$ cat src/rtl/pc_sequencer.sv
// pc_sequencer: registered program counter with stall, prioritised redirects,
// a one-entry pending-redirect buffer held across stalls, and a boot cycle.
// Optional macro PC_ALIGN_CHECK_EN replaces misaligned Jump/Branch targets by
// EXC_VEC and pulses Misalign for one cycle when that substitution is committed.
module pc_sequencer #(
    parameter int                ADDR_W    = 32,
    parameter logic [ADDR_W-1:0] RESET_VEC = ADDR_W'(32'h0000_3000),
    parameter logic [ADDR_W-1:0] EXC_VEC   = ADDR_W'(32'h0000_4180),
    parameter int                STEP      = 4
) (
    input  logic              Clk,
    input  logic              Rst,
    input  logic              Stall,
    input  logic              Exc,
    input  logic              Jump,
    input  logic [ADDR_W-1:0] JumpPC,
    input  logic              Branch,
    input  logic [ADDR_W-1:0] BranchPC,
    output logic [ADDR_W-1:0] PCNow,
    output logic [ADDR_W-1:0] PCPlus,
    output logic              Fetch_Valid,
    output logic              Redirect_Pending,
    output logic              Misalign
);
    localparam logic [ADDR_W-1:0] STEP_V = ADDR_W'(STEP);

    typedef enum logic [1:0] {BOOT, RUN, HOLD} state_t;

    state_t            state_q, state_d;
    logic [ADDR_W-1:0] pc_q, pc_d, pend_q, pend_d, pc_plus, tgt;
    logic              mis_q, mis_d, req, bad;

    // State register: PC, pending buffer, FSM state and misalign pulse
    always_ff @(posedge Clk) begin
        if (Rst) begin
            state_q <= BOOT;
            pc_q    <= RESET_VEC;
            pend_q  <= '0;
            mis_q   <= 1'b0;
        end else begin
            state_q <= state_d;
            pc_q    <= pc_d;
            pend_q  <= pend_d;
            mis_q   <= mis_d;
        end
    end

    // Redirect target selection: Exc > Jump > Branch > sequential
    always_comb begin
        pc_plus = pc_q + STEP_V;
        req     = Exc | Jump | Branch;
`ifdef PC_ALIGN_CHECK_EN
        bad     = !Exc && (Jump ? |JumpPC[1:0] : (Branch && |BranchPC[1:0]));
`else
        bad     = 1'b0;
`endif
        tgt     = (Exc || bad) ? EXC_VEC : Jump ? JumpPC : Branch ? BranchPC : pc_plus;
    end

    // Next state: advance, capture a redirect during a stall, or release it
    always_comb begin
        state_d = state_q;
        pc_d    = pc_q;
        pend_d  = pend_q;
        mis_d   = 1'b0;
        case (state_q)
            BOOT: state_d = RUN;
            RUN: begin
                mis_d = bad;
                if (!Stall) begin
                    pc_d = tgt;
                end else if (req) begin
                    pend_d  = tgt;
                    state_d = HOLD;
                end
            end
            HOLD: begin
                if (Stall) begin
                    pend_d = Exc ? EXC_VEC : pend_q;
                end else begin
                    pc_d    = Exc ? EXC_VEC : pend_q;
                    pend_d  = '0;
                    state_d = RUN;
                end
            end
            default: state_d = BOOT;
        endcase
    end

    // Outputs: fetch address, increment, and status flags
    always_comb begin
        PCNow            = pc_q;
        PCPlus           = pc_plus;
        Fetch_Valid      = (state_q != BOOT) && !Stall;
        Redirect_Pending = (state_q == HOLD);
        Misalign         = mis_q;
    end
endmodule

$ cat config.mk
export PLATFORM = ihp-sg13g2
export DESIGN_NAME = pc_sequencer
export DESIGN_NICKNAME = d
export VERILOG_FILES = /design/src/rtl/pc_sequencer.sv
export SDC_FILE = /design/constraint.sdc
export NUM_CORES = 1
export LEC_CHECK = 0
export ABC_AREA = 1
export BUFFER_PORTS_ARGS = -buffer_cell sg13g2_buf_2
export CORE_ASPECT_RATIO = 0.7
export CORE_MARGIN = 20
export CORE_UTILIZATION = 55
export CTS_CLUSTER_DIAMETER = 60
export DETAILED_ROUTE_END_ITERATION = 10
export PLACE_DENSITY = 0.83
export SYNTH_ARGS = -nofsm -noshare
export SYNTH_HDL_FRONTEND = slang
export SYNTH_SLANG_ARGS = --single-unit
export TNS_END_PERCENT = 10
$ cat constraint.sdc
create_clock -name Clk -period 3.6 [get_ports Clk]
set_input_delay 0.36 -clock Clk [delete_from_list [all_inputs] [get_ports Clk]]
set_output_delay 0.36 -clock Clk [all_outputs]
set_load 0.05 [all_outputs]
# ---- Yosys cells after proc, flatten, opt, wreduce, memory -nomap -nowiden
# Index checks and enable logic that the tools add are counted.
dict set report totals {
  register_bits 66
  out_inout_bits 67
  elab_cells 35
}
dict set report op_classes {
  n_addsub 1
  eq_ne 6
  muxes 15
  bitwise 2
  reduce_logical 8
}
# operator count
set ops {}
lappend ops {{32-bit two-way mux} 9}
lappend ops {{32-bit case mux with 2 select lines} 2}
lappend ops {{32-bit by 3-bit adder with 32-bit output (second input constant)} 1}
lappend ops {{3-bit AND reduction} 3}
lappend ops {{2-bit inequality test (second input constant)} 4}
lappend ops {{2-bit two-way mux} 3}
lappend ops {{2-bit case mux with 3 select lines} 1}
lappend ops {{2-bit nonzero test} 2}
lappend ops {{2-bit by 1-bit equality test with 1-bit output (second input constant)} 1}
lappend ops {{2-bit equality test (second input constant)} 1}
lappend ops {{2-bit zero test} 1}
lappend ops {{1-bit bitwise OR} 2}
lappend ops {{1-bit logical AND} 1}
lappend ops {{1-bit zero test} 1}

# ---- Longest topological paths before layout
# Gate-level depths: netlist of the first run.
dict set report logic_depth {
  word_depth 7
  ltp_mapped 16
}

# ---- Worst setup path before layout of the first run
# OpenSTA, ideal clock, no wires.
dict set report synth_path {
  path_kind {register to register}
  startpoint {register pc_q[3] (netlist: PCNow[3])}
  endpoint {register pc_q[27] (netlist: PCNow[27])}
  arrival_ns 2.493
  required_ns 3.477
  setup_slack_ns 0.984
  stages_incl_launch_ff 14
  n_path_buf 0
  path_cell_list {dfrbpq_1 nand3_1 nor3_2 nand4_1 nor3_2 nand4_1 nor3_2 nand4_1 nor3_2 xor2_1 nor2_1 o21ai_1 nand2_2 a21oi_2}
}
dict set report synth_via {
  elab_chain_len 6
}
# item line_no
set synth_lines {}
lappend synth_lines {{start: declaration} 30} ;# logic [ADDR_W-1:0] pc_q, pc_d, pend_q, pend_d, pc_plus, tgt;
lappend synth_lines {{start signal: assignment} 42} ;# pc_q <= pc_d;
lappend synth_lines {{32-bit by 3-bit adder with 32-bit output} 50} ;# pc_plus = pc_q + STEP_V;
lappend synth_lines {{net PCPlus[27]} 20} ;# output logic [ADDR_W-1:0] PCPlus,
lappend synth_lines {{32-bit two-way mux (3 in series)} 57} ;# tgt = (Exc || bad) ? EXC_VEC : Jump ? JumpPC : Branch ? BranchPC : pc_plus;
lappend synth_lines {{32-bit two-way mux} 70} ;# if (!Stall) begin
lappend synth_lines {{32-bit case mux with 2 select lines} 66} ;# case (state_q)
# The timed path passes the listed nets, and every way through them passes these cells. The select of a mux whose other input is x is not followed.
# A chain may end at the register's enable or synchronous reset.

# ---- Worst setup path in the final report of the first run
dict set report layout_path {
  startpoint {register pc_q[3] (netlist: PCNow[3])}
  endpoint {output port PCPlus[30]}
}
dict set report layout_via {
  elab_chain_len 1
}
# item line_no
set layout_lines {}
lappend layout_lines {{32-bit by 3-bit adder with 32-bit output} 50}
lappend layout_lines {{end: declaration} 20}
# No other way between the ends.

==> impl_metrics.env, run 1 <==
export IMPL_finalPower_w=0.00257
export IMPL_worstHoldStart="pend_q[2]"
export IMPL_min_path_type="flip-flop to flip-flop"
export IMPL_synth_top_cell_area_share_pct=38.7
export IMPL_core_um2=14400
export IMPL_yosysUniqueCellTypes=26
export IMPL_placed_area_um2=10200
export IMPL_cp_start_kind="flip-flop"
export IMPL_clk_pin_slew_worst_paths_ns=0.03
export IMPL_cellPowerDensity_nw_per_um2=234
export IMPL_register_area_um2=3230
export IMPL_fin_setup_tns_ns=0
export IMPL_grt_pass1_wl_um=36800
export IMPL_yosysSeqAreaShare_pct=38.7
export IMPL_final_max_slew_viol_count=0
export IMPL_end_kind="output pin"
export IMPL_cts_resized=0
export IMPL_antenna_left=0
export IMPL_area_delta_synth_final_pct=31.5
export IMPL_critPathMaxFanout=7
export IMPL_max_slew_worst_pin_slew_ns=0.454
export IMPL_fin_crit_sh_pct=88.3
export IMPL_dp_hpwl_um=19300
export IMPL_floorplan_initialDensity_pct=57.9
export IMPL_rows=26
export IMPL_drive_above_1_share_pct=18.6
export IMPL_holdPathStages=2
export IMPL_cts_setup_buffers=0
export IMPL_r2r_slack_ns=0.87
export IMPL_wl_per_cell_um=26.7
export IMPL_rsz0062_at_grt="false"
export IMPL_vias=5536
export IMPL_first_global_vias=5399
export IMPL_crit_type="flip-flop to output pin"
export IMPL_drv_fanout=1
export IMPL_yosys_warnings=1
export IMPL_syn_inst=661
export IMPL_syn_area_um2=8350
export IMPL_gp_routability_congestion=0.581
export IMPL_antenna_found_initial=0
export IMPL_clk_path_buf_depth=2
export IMPL_ys_seq_elements=66
export IMPL_fin_crit_ns=3.18
export IMPL_hold_path_end="pend_q[2]"
export IMPL_fill_cells=671
export IMPL_fin_nets=966
export IMPL_drc=0
export IMPL_dr_pass1_iters=5
export IMPL_multi_input_area_um2=4230
export IMPL_via_per_inst=6.10
export IMPL_setup_viol=0
export IMPL_antenna_cells=0
export IMPL_cts_tree="done"
export IMPL_tapCellCount=0
export IMPL_synth_main_ff_cell="dfrbpq_1"
export IMPL_root_buffer="buf_8"
export IMPL_finalWirelength_um=24200
export IMPL_failed_checks="fanout limit"
export IMPL_overflow=0
export IMPL_post_place_ws_ns=0.858
export IMPL_design_area_um2=11000
export IMPL_slew_headroom_pct=81.9
export IMPL_yosys_area_top_type="dfrbpq_1"
export IMPL_cts_buffers=17
export IMPL_io_buffers=135
export IMPL_io_pins=137
export IMPL_r2r_start="PCNow[2]"
export IMPL_p_leak_nw=285
export IMPL_die_y_um=143
export IMPL_setup_ws_ns=0.422
export IMPL_max_cap_violations=0
export IMPL_die_x_um=187
export IMPL_synth_area_per_cell_um2=12.6
export IMPL_hold_viol_final=0
export IMPL_finalClockSkew_ns=0.00515
export IMPL_floorplan_die_area_um2=26800
export IMPL_htreeDepth=4
export IMPL_synthTopCellsByArea="dfrbpq_1, o21ai_1, nor2_1"
export IMPL_reg2reg_to="PCNow[29]"
export IMPL_track_usage_pct=12.0
export IMPL_arrival_ns=2.82
export IMPL_max_freq_ghz=0.315
export IMPL_cts_hold_buf=0
export IMPL_cp_data_required_time_ns=3.24
export IMPL_grt_max_degree=17
export IMPL_status="finished, violations left"
export IMPL_reg2reg_depth=16
export IMPL_vdd_drop_max_v=0.00339
export IMPL_clkSinkCount=66
export IMPL_first_iter_violations=542
export IMPL_clk_latency_ns=0.30
==> placed cells by master (no fill, tap or decap), types with 6 or more instances in the layout <==
| cell | n |
|---|---|
| tiehi | 66 |
| nand4_1 | 9 |
| inv_1 | 101 |
| a221oi_1 | 41 |
| o21ai_1 | 73 |
| nand2_1 | 73 |
| nand3_1 | 14 |
| nand2_2 | 6 |
| nor2_1 | 89 |
| buf_16 | 16 |
| dfrbpq_1 | 66 |
| nor3_1 | 54 |
| buf_1 | 70 |
| buf_2 | 135 |
| a21oi_2 | 6 |
| a21oi_1 | 51 |
| xnor2_1 | 15 |
==> state kept, by name, summed over array words and instances (netlist names) <==
| name | cells |
|---|---|
| state_q | 2 |
| PCNow | 32 |
| pend_q | 32 |
==> synth_stat cells (all sizes together) (9+ instances only) <==
cell,count
o21ai,73
nor2,90
a221oi,41
xnor2,15
nand2,79
inv,87
dfrbpq,66
nand4,9
nand3,14
nor3,58
buf,54
a21oi,57
==> logic make-up (layout without fill, tap and decap cells) <==
kind of cell              count (synthesis)  count (layout)  share of synthesized area, %
AOI/OAI and AO/OA                       176             176                          22.4
DFF                                      66              66                          38.7
buffers and inverters                   141             323                          10.5
and+or+nand+nor                         259             259                          25.3
xor gates and xnor gates                 17              17                          2.95
other                                     2              67                         0.174
==> worst max-delay path: stages, from the launching register on <==
cell	delay, ns
dfrbpq_1	0.24
nand3_1	0.18
nor3_2	0.16
nand4_1	0.23
nor3_2	0.19
nand4_1	0.24
nor3_2	0.21
nand4_1	0.31
nor3_2	0.30
nand3_1	0.18
nand2_1	0.08
nand2_1	0.06
buf_2	0.15
==> stage by stage <==
step | std cells | utilization, % | hold slack (ns)
after floorplan | 726 | - | 0.266
after global placement | 877 | 70.3 | 0.276
after detailed placement | 877 | 70.3 | 0.285
after CTS | 908 | 76.1 | 0.294
after global routing | 908 | 76.1 | 0.313
final | 908 | 76.1 | 0.295
==> per-layer routing <==
| metal | track usage (%) | wire length, µm |
|---|---|---|
| Metal2 | 30.0 | 11800 |
| Metal3 | 19.5 | 10900 |
| Metal4 | 0.0871 | 1370 |
| Metal5 | 0 | 108 |
==> where the power goes <==
| part | switching (W) | internal, W | total, W |
|---|---|---|---|
| Sequential | 0.0000354 | 0.00109 | 0.00113 |
| Clock | 0.000283 | 0.000676 | 0.000959 |
| Combinational | 0.000343 | 0.000138 | 0.000480 |
==> worst max path at each step <==
stage | from | end | slack, ns | depth (start not counted)
final | PCNow[3] | PCPlus[30] | 0.42 | 12
after global routing | PCNow[3] | PCPlus[30] | 0.16 | 12
after detailed placement | PCNow[3] | PCPlus[29] | 0.86 | 13
after CTS | PCNow[3] | PCPlus[30] | 0.47 | 12
after floorplan | PCNow[3] | PCNow[27] | 0.98 | 13
after global placement | PCNow[3] | PCPlus[30] | 1.03 | 12
==> layout make-up <==
class                      count  share of cell area (%)
multi-input combinational    452                    38.5
sequential                    66                    29.4
timing repair buffer         205                    15.8
clock buffer                  17                    6.82
tie                           67                    4.43
inverter                      87                    4.31
clock inverter                14                   0.694
No activity file was read; power rests on OpenSTA's default activity.
==> run 2: changes to the inputs <==
--- a/config.mk
+++ b/config.mk
@@ -13,6 +13,7 @@
 export CTS_CLUSTER_DIAMETER = 60
 export DETAILED_ROUTE_END_ITERATION = 10
 export PLACE_DENSITY = 0.83
+export REMOVE_ABC_BUFFERS = 1
 export SYNTH_ARGS = -nofsm -noshare
 export SYNTH_HDL_FRONTEND = slang
 export SYNTH_SLANG_ARGS = --single-unit
==> impl_metrics.env, run 2 (synthesized netlist as in run 1, its figures left out) <==
export IMPL_fin_setup_tns_ns=0
export IMPL_status="finished, violations left"
export IMPL_placed_area_um2=10100
export IMPL_arrival_ns=2.80
export IMPL_grt_pass1_wl_um=35300
export IMPL_track_usage_pct=11.3
export IMPL_crit_type="flip-flop to output pin"
export IMPL_tapCellCount=0
export IMPL_antenna_left=0
export IMPL_cts_resized=0
export IMPL_io_buffers=135
export IMPL_wl_per_cell_um=25.1
export IMPL_final_max_slew_viol_count=0
export IMPL_overflow=0
export IMPL_final_common_cell="buf_2"
export IMPL_io_pins=137
export IMPL_max_freq_ghz=0.316
export IMPL_failed_checks="fanout limit"
export IMPL_drc=0
export IMPL_critical_path_top_delay_family="simple AND/OR/NAND/NOR gates"
export IMPL_p_leak_nw=282
export IMPL_first_global_vias=5377
export IMPL_cts_tree="done"
export IMPL_end_kind="output pin"
export IMPL_finalWirelength_um=22700
export IMPL_clkSinkCount=66
export IMPL_cpPeakStageDelay_ns=0.30
export IMPL_design_area_um2=11000
export IMPL_area_delta_synth_final_pct=31.1
export IMPL_drive_above_1_share_pct=18.7
export IMPL_critPathMaxFanout=7
export IMPL_crit_buf_inv=1
export IMPL_cp_start_kind="flip-flop"
export IMPL_vias=5402
export IMPL_cts_setup_buffers=0
export IMPL_htreeDepth=4
export IMPL_finalClockSkew_ns=0.00938
export IMPL_fin_crit_sh_pct=87.9
export IMPL_cellPowerDensity_nw_per_um2=232
export IMPL_die_x_um=187
export IMPL_rows=26
export IMPL_cts_buffers=17
export IMPL_core_um2=14400
export IMPL_min_path_type="primary input to flip-flop"
export IMPL_floorplan_initialDensity_pct=57.9
export IMPL_fin_crit_ns=3.16
export IMPL_via_per_inst=5.98
export IMPL_antenna_found_initial=0
export IMPL_cpMaxStageDelayCell="nor3_2"
export IMPL_cts_hold_buf=0
export IMPL_drv_fanout=1
export IMPL_die_y_um=143
export IMPL_grt_max_degree=17
export IMPL_clk_path_buf_depth=2
export IMPL_fin_nets=962
export IMPL_first_iter_violations=475
export IMPL_cp_data_required_time_ns=3.24
export IMPL_gp_routability_congestion=0.592
export IMPL_dr_pass1_iters=5
export IMPL_root_buffer="buf_8"
export IMPL_clk_pin_slew_worst_paths_ns=0.03
export IMPL_setup_viol=0
export IMPL_max_slew_worst_pin_slew_ns=0.330
export IMPL_slew_headroom_pct=86.9
export IMPL_holdWs_ns=0.279
export IMPL_dp_hpwl_um=18200
export IMPL_final_cell_mix="buf_2, inv_1, nor2_1, nand2_1, o21ai_1"
export IMPL_floorplan_die_area_um2=26800
export IMPL_antenna_cells=0
export IMPL_hold_viol_final=0
export IMPL_vdd_drop_max_v=0.00392
export IMPL_max_cap_violations=0
export IMPL_path_common_cell="nor3_2"
export IMPL_clk_latency_ns=0.29
export IMPL_rsz0062_at_grt="false"
export IMPL_path_cells="nand3_1 > nor3_2 > nand4_1 > nor3_2 > nand4_1 > nor3_2 > nand4_1 > nor3_2 > nand3_1 > nand2_1 > nand2_1 > buf_2"
-- run 2: changes by cell type in the layout (fill, tap and decap cells not counted) --
cell / previous run / this run
buf_1: 70 / 66
-- run 2: path summary, 6_finish.rpt --
check | start | end | slack (ns) | cells after the start
max | PCNow[2] | PCPlus[30] | 0.44 | 12
min | Rst | PCNow[25] | 0.28 | 2
max reg2reg | PCNow[2] | PCNow[29] | 0.85 | 16
min reg2reg | pend_q[2] | pend_q[2] | 0.28 | 2
-- run 2: routing by layer --
| metal | global-route usage (%) | routed length, µm | up-vias |
|---|---|---|---|
| Metal5 | 0 | 49 | - |
| Metal4 | 0.401 | 1440 | 7 |
| Metal3 | 18.5 | 10400 | 236 |
| Metal2 | 27.7 | 10800 | 2482 |
| Metal1 | - | - | 2677 |
-- run 2: report_power, final --
group / switching [W] / internal (W) / total (W)
sequential: 0.0000334 / 0.00109 / 0.00112
clock: 0.000275 / 0.000675 / 0.000951
combinational: 0.000333 / 0.000137 / 0.000470
total: 0.000642 / 0.00190 / 0.00255
-- run 2: metrics by stage --
stage | cells | setup WS (ns) | total power [W] | util, %
final | 904 | 0.436 | 0.00255 | 75.9
after global routing | 904 | 0.136 | 0.00263 | 75.9
after CTS | 904 | 0.422 | 0.00255 | 75.9
after detailed placement | 873 | 0.756 | 0.00159 | 70.1
after global placement | 873 | 0.977 | 0.00158 | 70.1
after floorplan | 672 | 0.960 | 0.00142 | -
-- run 2: final cells by class --
| type | instances | area (µm²) |
|---|---|---|
| Multi-Input combinational cell | 452 | 4230 |
| Tie cell | 67 | 486 |
| Clock inverter | 14 | 76.2 |
| Clock buffer | 17 | 749 |
| Timing Repair Buffer | 201 | 1700 |
| Sequential cell | 66 | 3230 |
| Fill cell | 689 | 3480 |
| Inverter | 87 | 474 |
==> run 3: changes to the inputs <==
--- a/config.mk
+++ b/config.mk
@@ -8,11 +8,10 @@
 export ABC_AREA = 1
 export BUFFER_PORTS_ARGS = -buffer_cell sg13g2_buf_2
 export CORE_ASPECT_RATIO = 0.7
-export CORE_MARGIN = 20
-export CORE_UTILIZATION = 55
+export CORE_UTILIZATION = 50
 export CTS_CLUSTER_DIAMETER = 60
 export DETAILED_ROUTE_END_ITERATION = 10
-export PLACE_DENSITY = 0.83
+export PLACE_DENSITY = 0.79
 export REMOVE_ABC_BUFFERS = 1
 export SYNTH_ARGS = -nofsm -noshare
 export SYNTH_HDL_FRONTEND = slang
==> constraint.sdc (replaced) <==
create_clock -name Clk -period 2.85 [get_ports Clk]
set_input_delay 0.285 -clock Clk [delete_from_list [all_inputs] [get_ports Clk]]
set_output_delay 0.285 -clock Clk [all_outputs]
set_load 0.05 [all_outputs]
==> impl_metrics.env, run 3 (synthesized netlist as in run 1, its figures left out) <==
export IMPL_fin_crit_sh_pct=95.3
export IMPL_placed_area_um2=10100
export IMPL_cpPeakStageDelay_ns=0.24
export IMPL_clk_path_buf_depth=2
export IMPL_setup_worst_path_end="PCPlus[30]"
export IMPL_p_leak_nw=386
export IMPL_cp_start_kind="flip-flop"
export IMPL_route_metal3_wl_um=10400
export IMPL_finalClockSkew_ns=0.00598
export IMPL_dp_hpwl_um=17700
export IMPL_r2r_slack_ns=0.49
export IMPL_vdd_drop_max_v=0.00717
export IMPL_setup_viol=0
export IMPL_antenna_cells=0
export IMPL_metal4_length_um=910
export IMPL_final_common_cell="buf_2"
export IMPL_area_delta_synth_final_pct=33.5
export IMPL_min_path_type="primary input to flip-flop"
export IMPL_drc=0
export IMPL_antenna_left=0
export IMPL_status="finished, violations left"
export IMPL_grt_max_degree=17
export IMPL_swShare_pct=25.2
export IMPL_metal2_usage_pct=26.5
export IMPL_crit_type="flip-flop to output pin"
export IMPL_io_pins=137
export IMPL_via_per_inst=5.78
export IMPL_path_common_cell="nor3_2"
export IMPL_vias=5341
export IMPL_clk_latency_ns=0.29
export IMPL_final_cell_mix="buf_2, inv_1, nor2_1, buf_1, o21ai_1"
export IMPL_first_iter_violations=457
export IMPL_fin_cells=924
export IMPL_p_int_w=0.00240
export IMPL_max_cap_violations=0
export IMPL_failed_checks="fanout limit"
export IMPL_first_global_vias=5277
export IMPL_reg2reg_to="PCNow[29]"
export IMPL_arrival_ns=2.43
export IMPL_clkSinkCount=66
export IMPL_antenna_found_initial=0
export IMPL_fin_crit_ns=2.72
export IMPL_wl_per_cell_um=23.8
export IMPL_power_frac_comb_pct=18.3
export IMPL_drive_above_1_share_pct=19.3
export IMPL_grt_pass1_wl_um=34500
export IMPL_grtUsagemetal4_pct=0.103
export IMPL_cts_buffers=17
export IMPL_rows=28
export IMPL_reg2reg_depth=17
export IMPL_core_um2=16300
export IMPL_drv_fanout=1
export IMPL_max_slew_worst_pin_slew_ns=0.364
export IMPL_design_area_um2=11200
export IMPL_tapCellCount=0
export IMPL_p_clk_share_pct=37.5
export IMPL_r2r_start="PCNow[2]"
export IMPL_gp_routability_congestion=0.544
export IMPL_clk_pin_slew_worst_paths_ns=0.03
export IMPL_floorplan_die_area_um2=27100
export IMPL_dr_pass1_iters=4
export IMPL_grtUsagemetal3_pct=18.6
export IMPL_floorplan_initialDensity_pct=51.2
export IMPL_final_max_slew_viol_count=0
export IMPL_hold_viol_final=0
export IMPL_cts_tree="done"
export IMPL_die_y_um=143
export IMPL_die_x_um=189
export IMPL_io_buffers=135
export IMPL_p_sw_w=0.000812
export IMPL_htreeDepth=4
export IMPL_root_buffer="buf_8"
export IMPL_track_usage_pct=11.0
export IMPL_fin_setup_tns_ns=0
export IMPL_path_cells="nand3_1 > nor3_2 > nand4_1 > nor3_2 > nand4_1 > buf_2 > nor3_2 > nand4_1 > nor3_2 > buf_8 > nand3_1 > nand2_1 > nand2_1 > buf_2"
export IMPL_critPathMaxFanout=7
export IMPL_slew_headroom_pct=85.5
export IMPL_cp_data_required_time_ns=2.57
export IMPL_dp_cells=874
export IMPL_end_kind="output pin"
export IMPL_cellPowerDensity_nw_per_um2=288
export IMPL_gr_max_usage_layer="Metal2"
export IMPL_fin_util_pct=68.4
export IMPL_seqPwrFrac_pct=44.2
export IMPL_overflow=0
export IMPL_max_freq_ghz=0.368
export IMPL_wl_metal2_um=10600
export IMPL_fin_nets=982
export IMPL_finalWirelength_um=22000
export IMPL_crit_start="PCNow[2]"
export IMPL_cpMaxStageDelayCell="dfrbpq_1"
==> run 3: cell types whose count changed in the layout (fill, tap and decap cells not counted), moves of 2 or more <==
cell	delta
buf_1	+17
nor3_1	-4
nor3_2	+4
buf_2	+2
==> run 3: how the worst min path moves through the flow <==
| stage | depth (start not counted) | endpoint | from |
|---|---|---|---|
| after CTS | 2 | PCNow[1] | Rst |
| after global routing | 2 | PCNow[0] | Rst |
| after detailed placement | 2 | pend_q[1] | pend_q[1] |
| after floorplan | 2 | pend_q[0] | pend_q[0] |
| final | 2 | PCNow[0] | Rst |
| after global placement | 2 | pend_q[2] | pend_q[2] |
==> run 3: layer usage <==
layer	vias up	share of wire [%]
Metal3	193	47
Metal2	2428	48
Metal5	-	0.23
Metal1	2716	-
Metal4	4	4.1
==> run 3: timing repair <==
action / in CTS / in global routing
endpoints found under the hold margin: 0 / 0
gates resized for setup: 1 / 5
pin swaps: 1 / 14
endpoints found under the setup margin: 4 / 8
setup buffers: 1 / 18
hold buffers: 0 / 0
==> run 3: final cells by class <==
| class | count | area, µm² |
|---|---|---|
| Fill cell | 835 | 5160 |
| Multi-Input combinational cell | 452 | 4260 |
| Sequential cell | 66 | 3240 |
| Timing Repair Buffer | 221 | 1870 |
| Clock buffer | 17 | 749 |
| Tie cell | 67 | 486 |
| Inverter | 87 | 474 |
| Clock inverter | 14 | 76.2 |
==> run 3: critical path: cells and delay by family (launching register included) <==
family        cells  cell delay [ns]
simple gates     11             1.54
buf+inv           3             0.37
flops             1             0.24
==> run 3: metrics by stage <==
stage,setup WS (ns),total power (W),hold WS (ns)
2_1_floorplan,0.210,0.00179,0.267
3_3_place_gp,0.282,0.00199,0.277
3_5_place_dp,0.165,0.00201,0.281
4_1_cts,-0.0698,0.00322,0.184
5_1_grt,-0.0625,0.00333,0.178
6_report,0.134,0.00322,0.190
==> run 3: power groups by stage <==
stage          clock network (W)  registers [W]  logic [W]
2_1_floorplan                  0        0.00149   0.000296
4_1_cts                  0.00122        0.00142   0.000584
5_1_grt                  0.00126        0.00143   0.000642
6_report                 0.00121        0.00142   0.000589
3_3_place_gp                   0        0.00143   0.000567
3_5_place_dp                   0        0.00143   0.000581
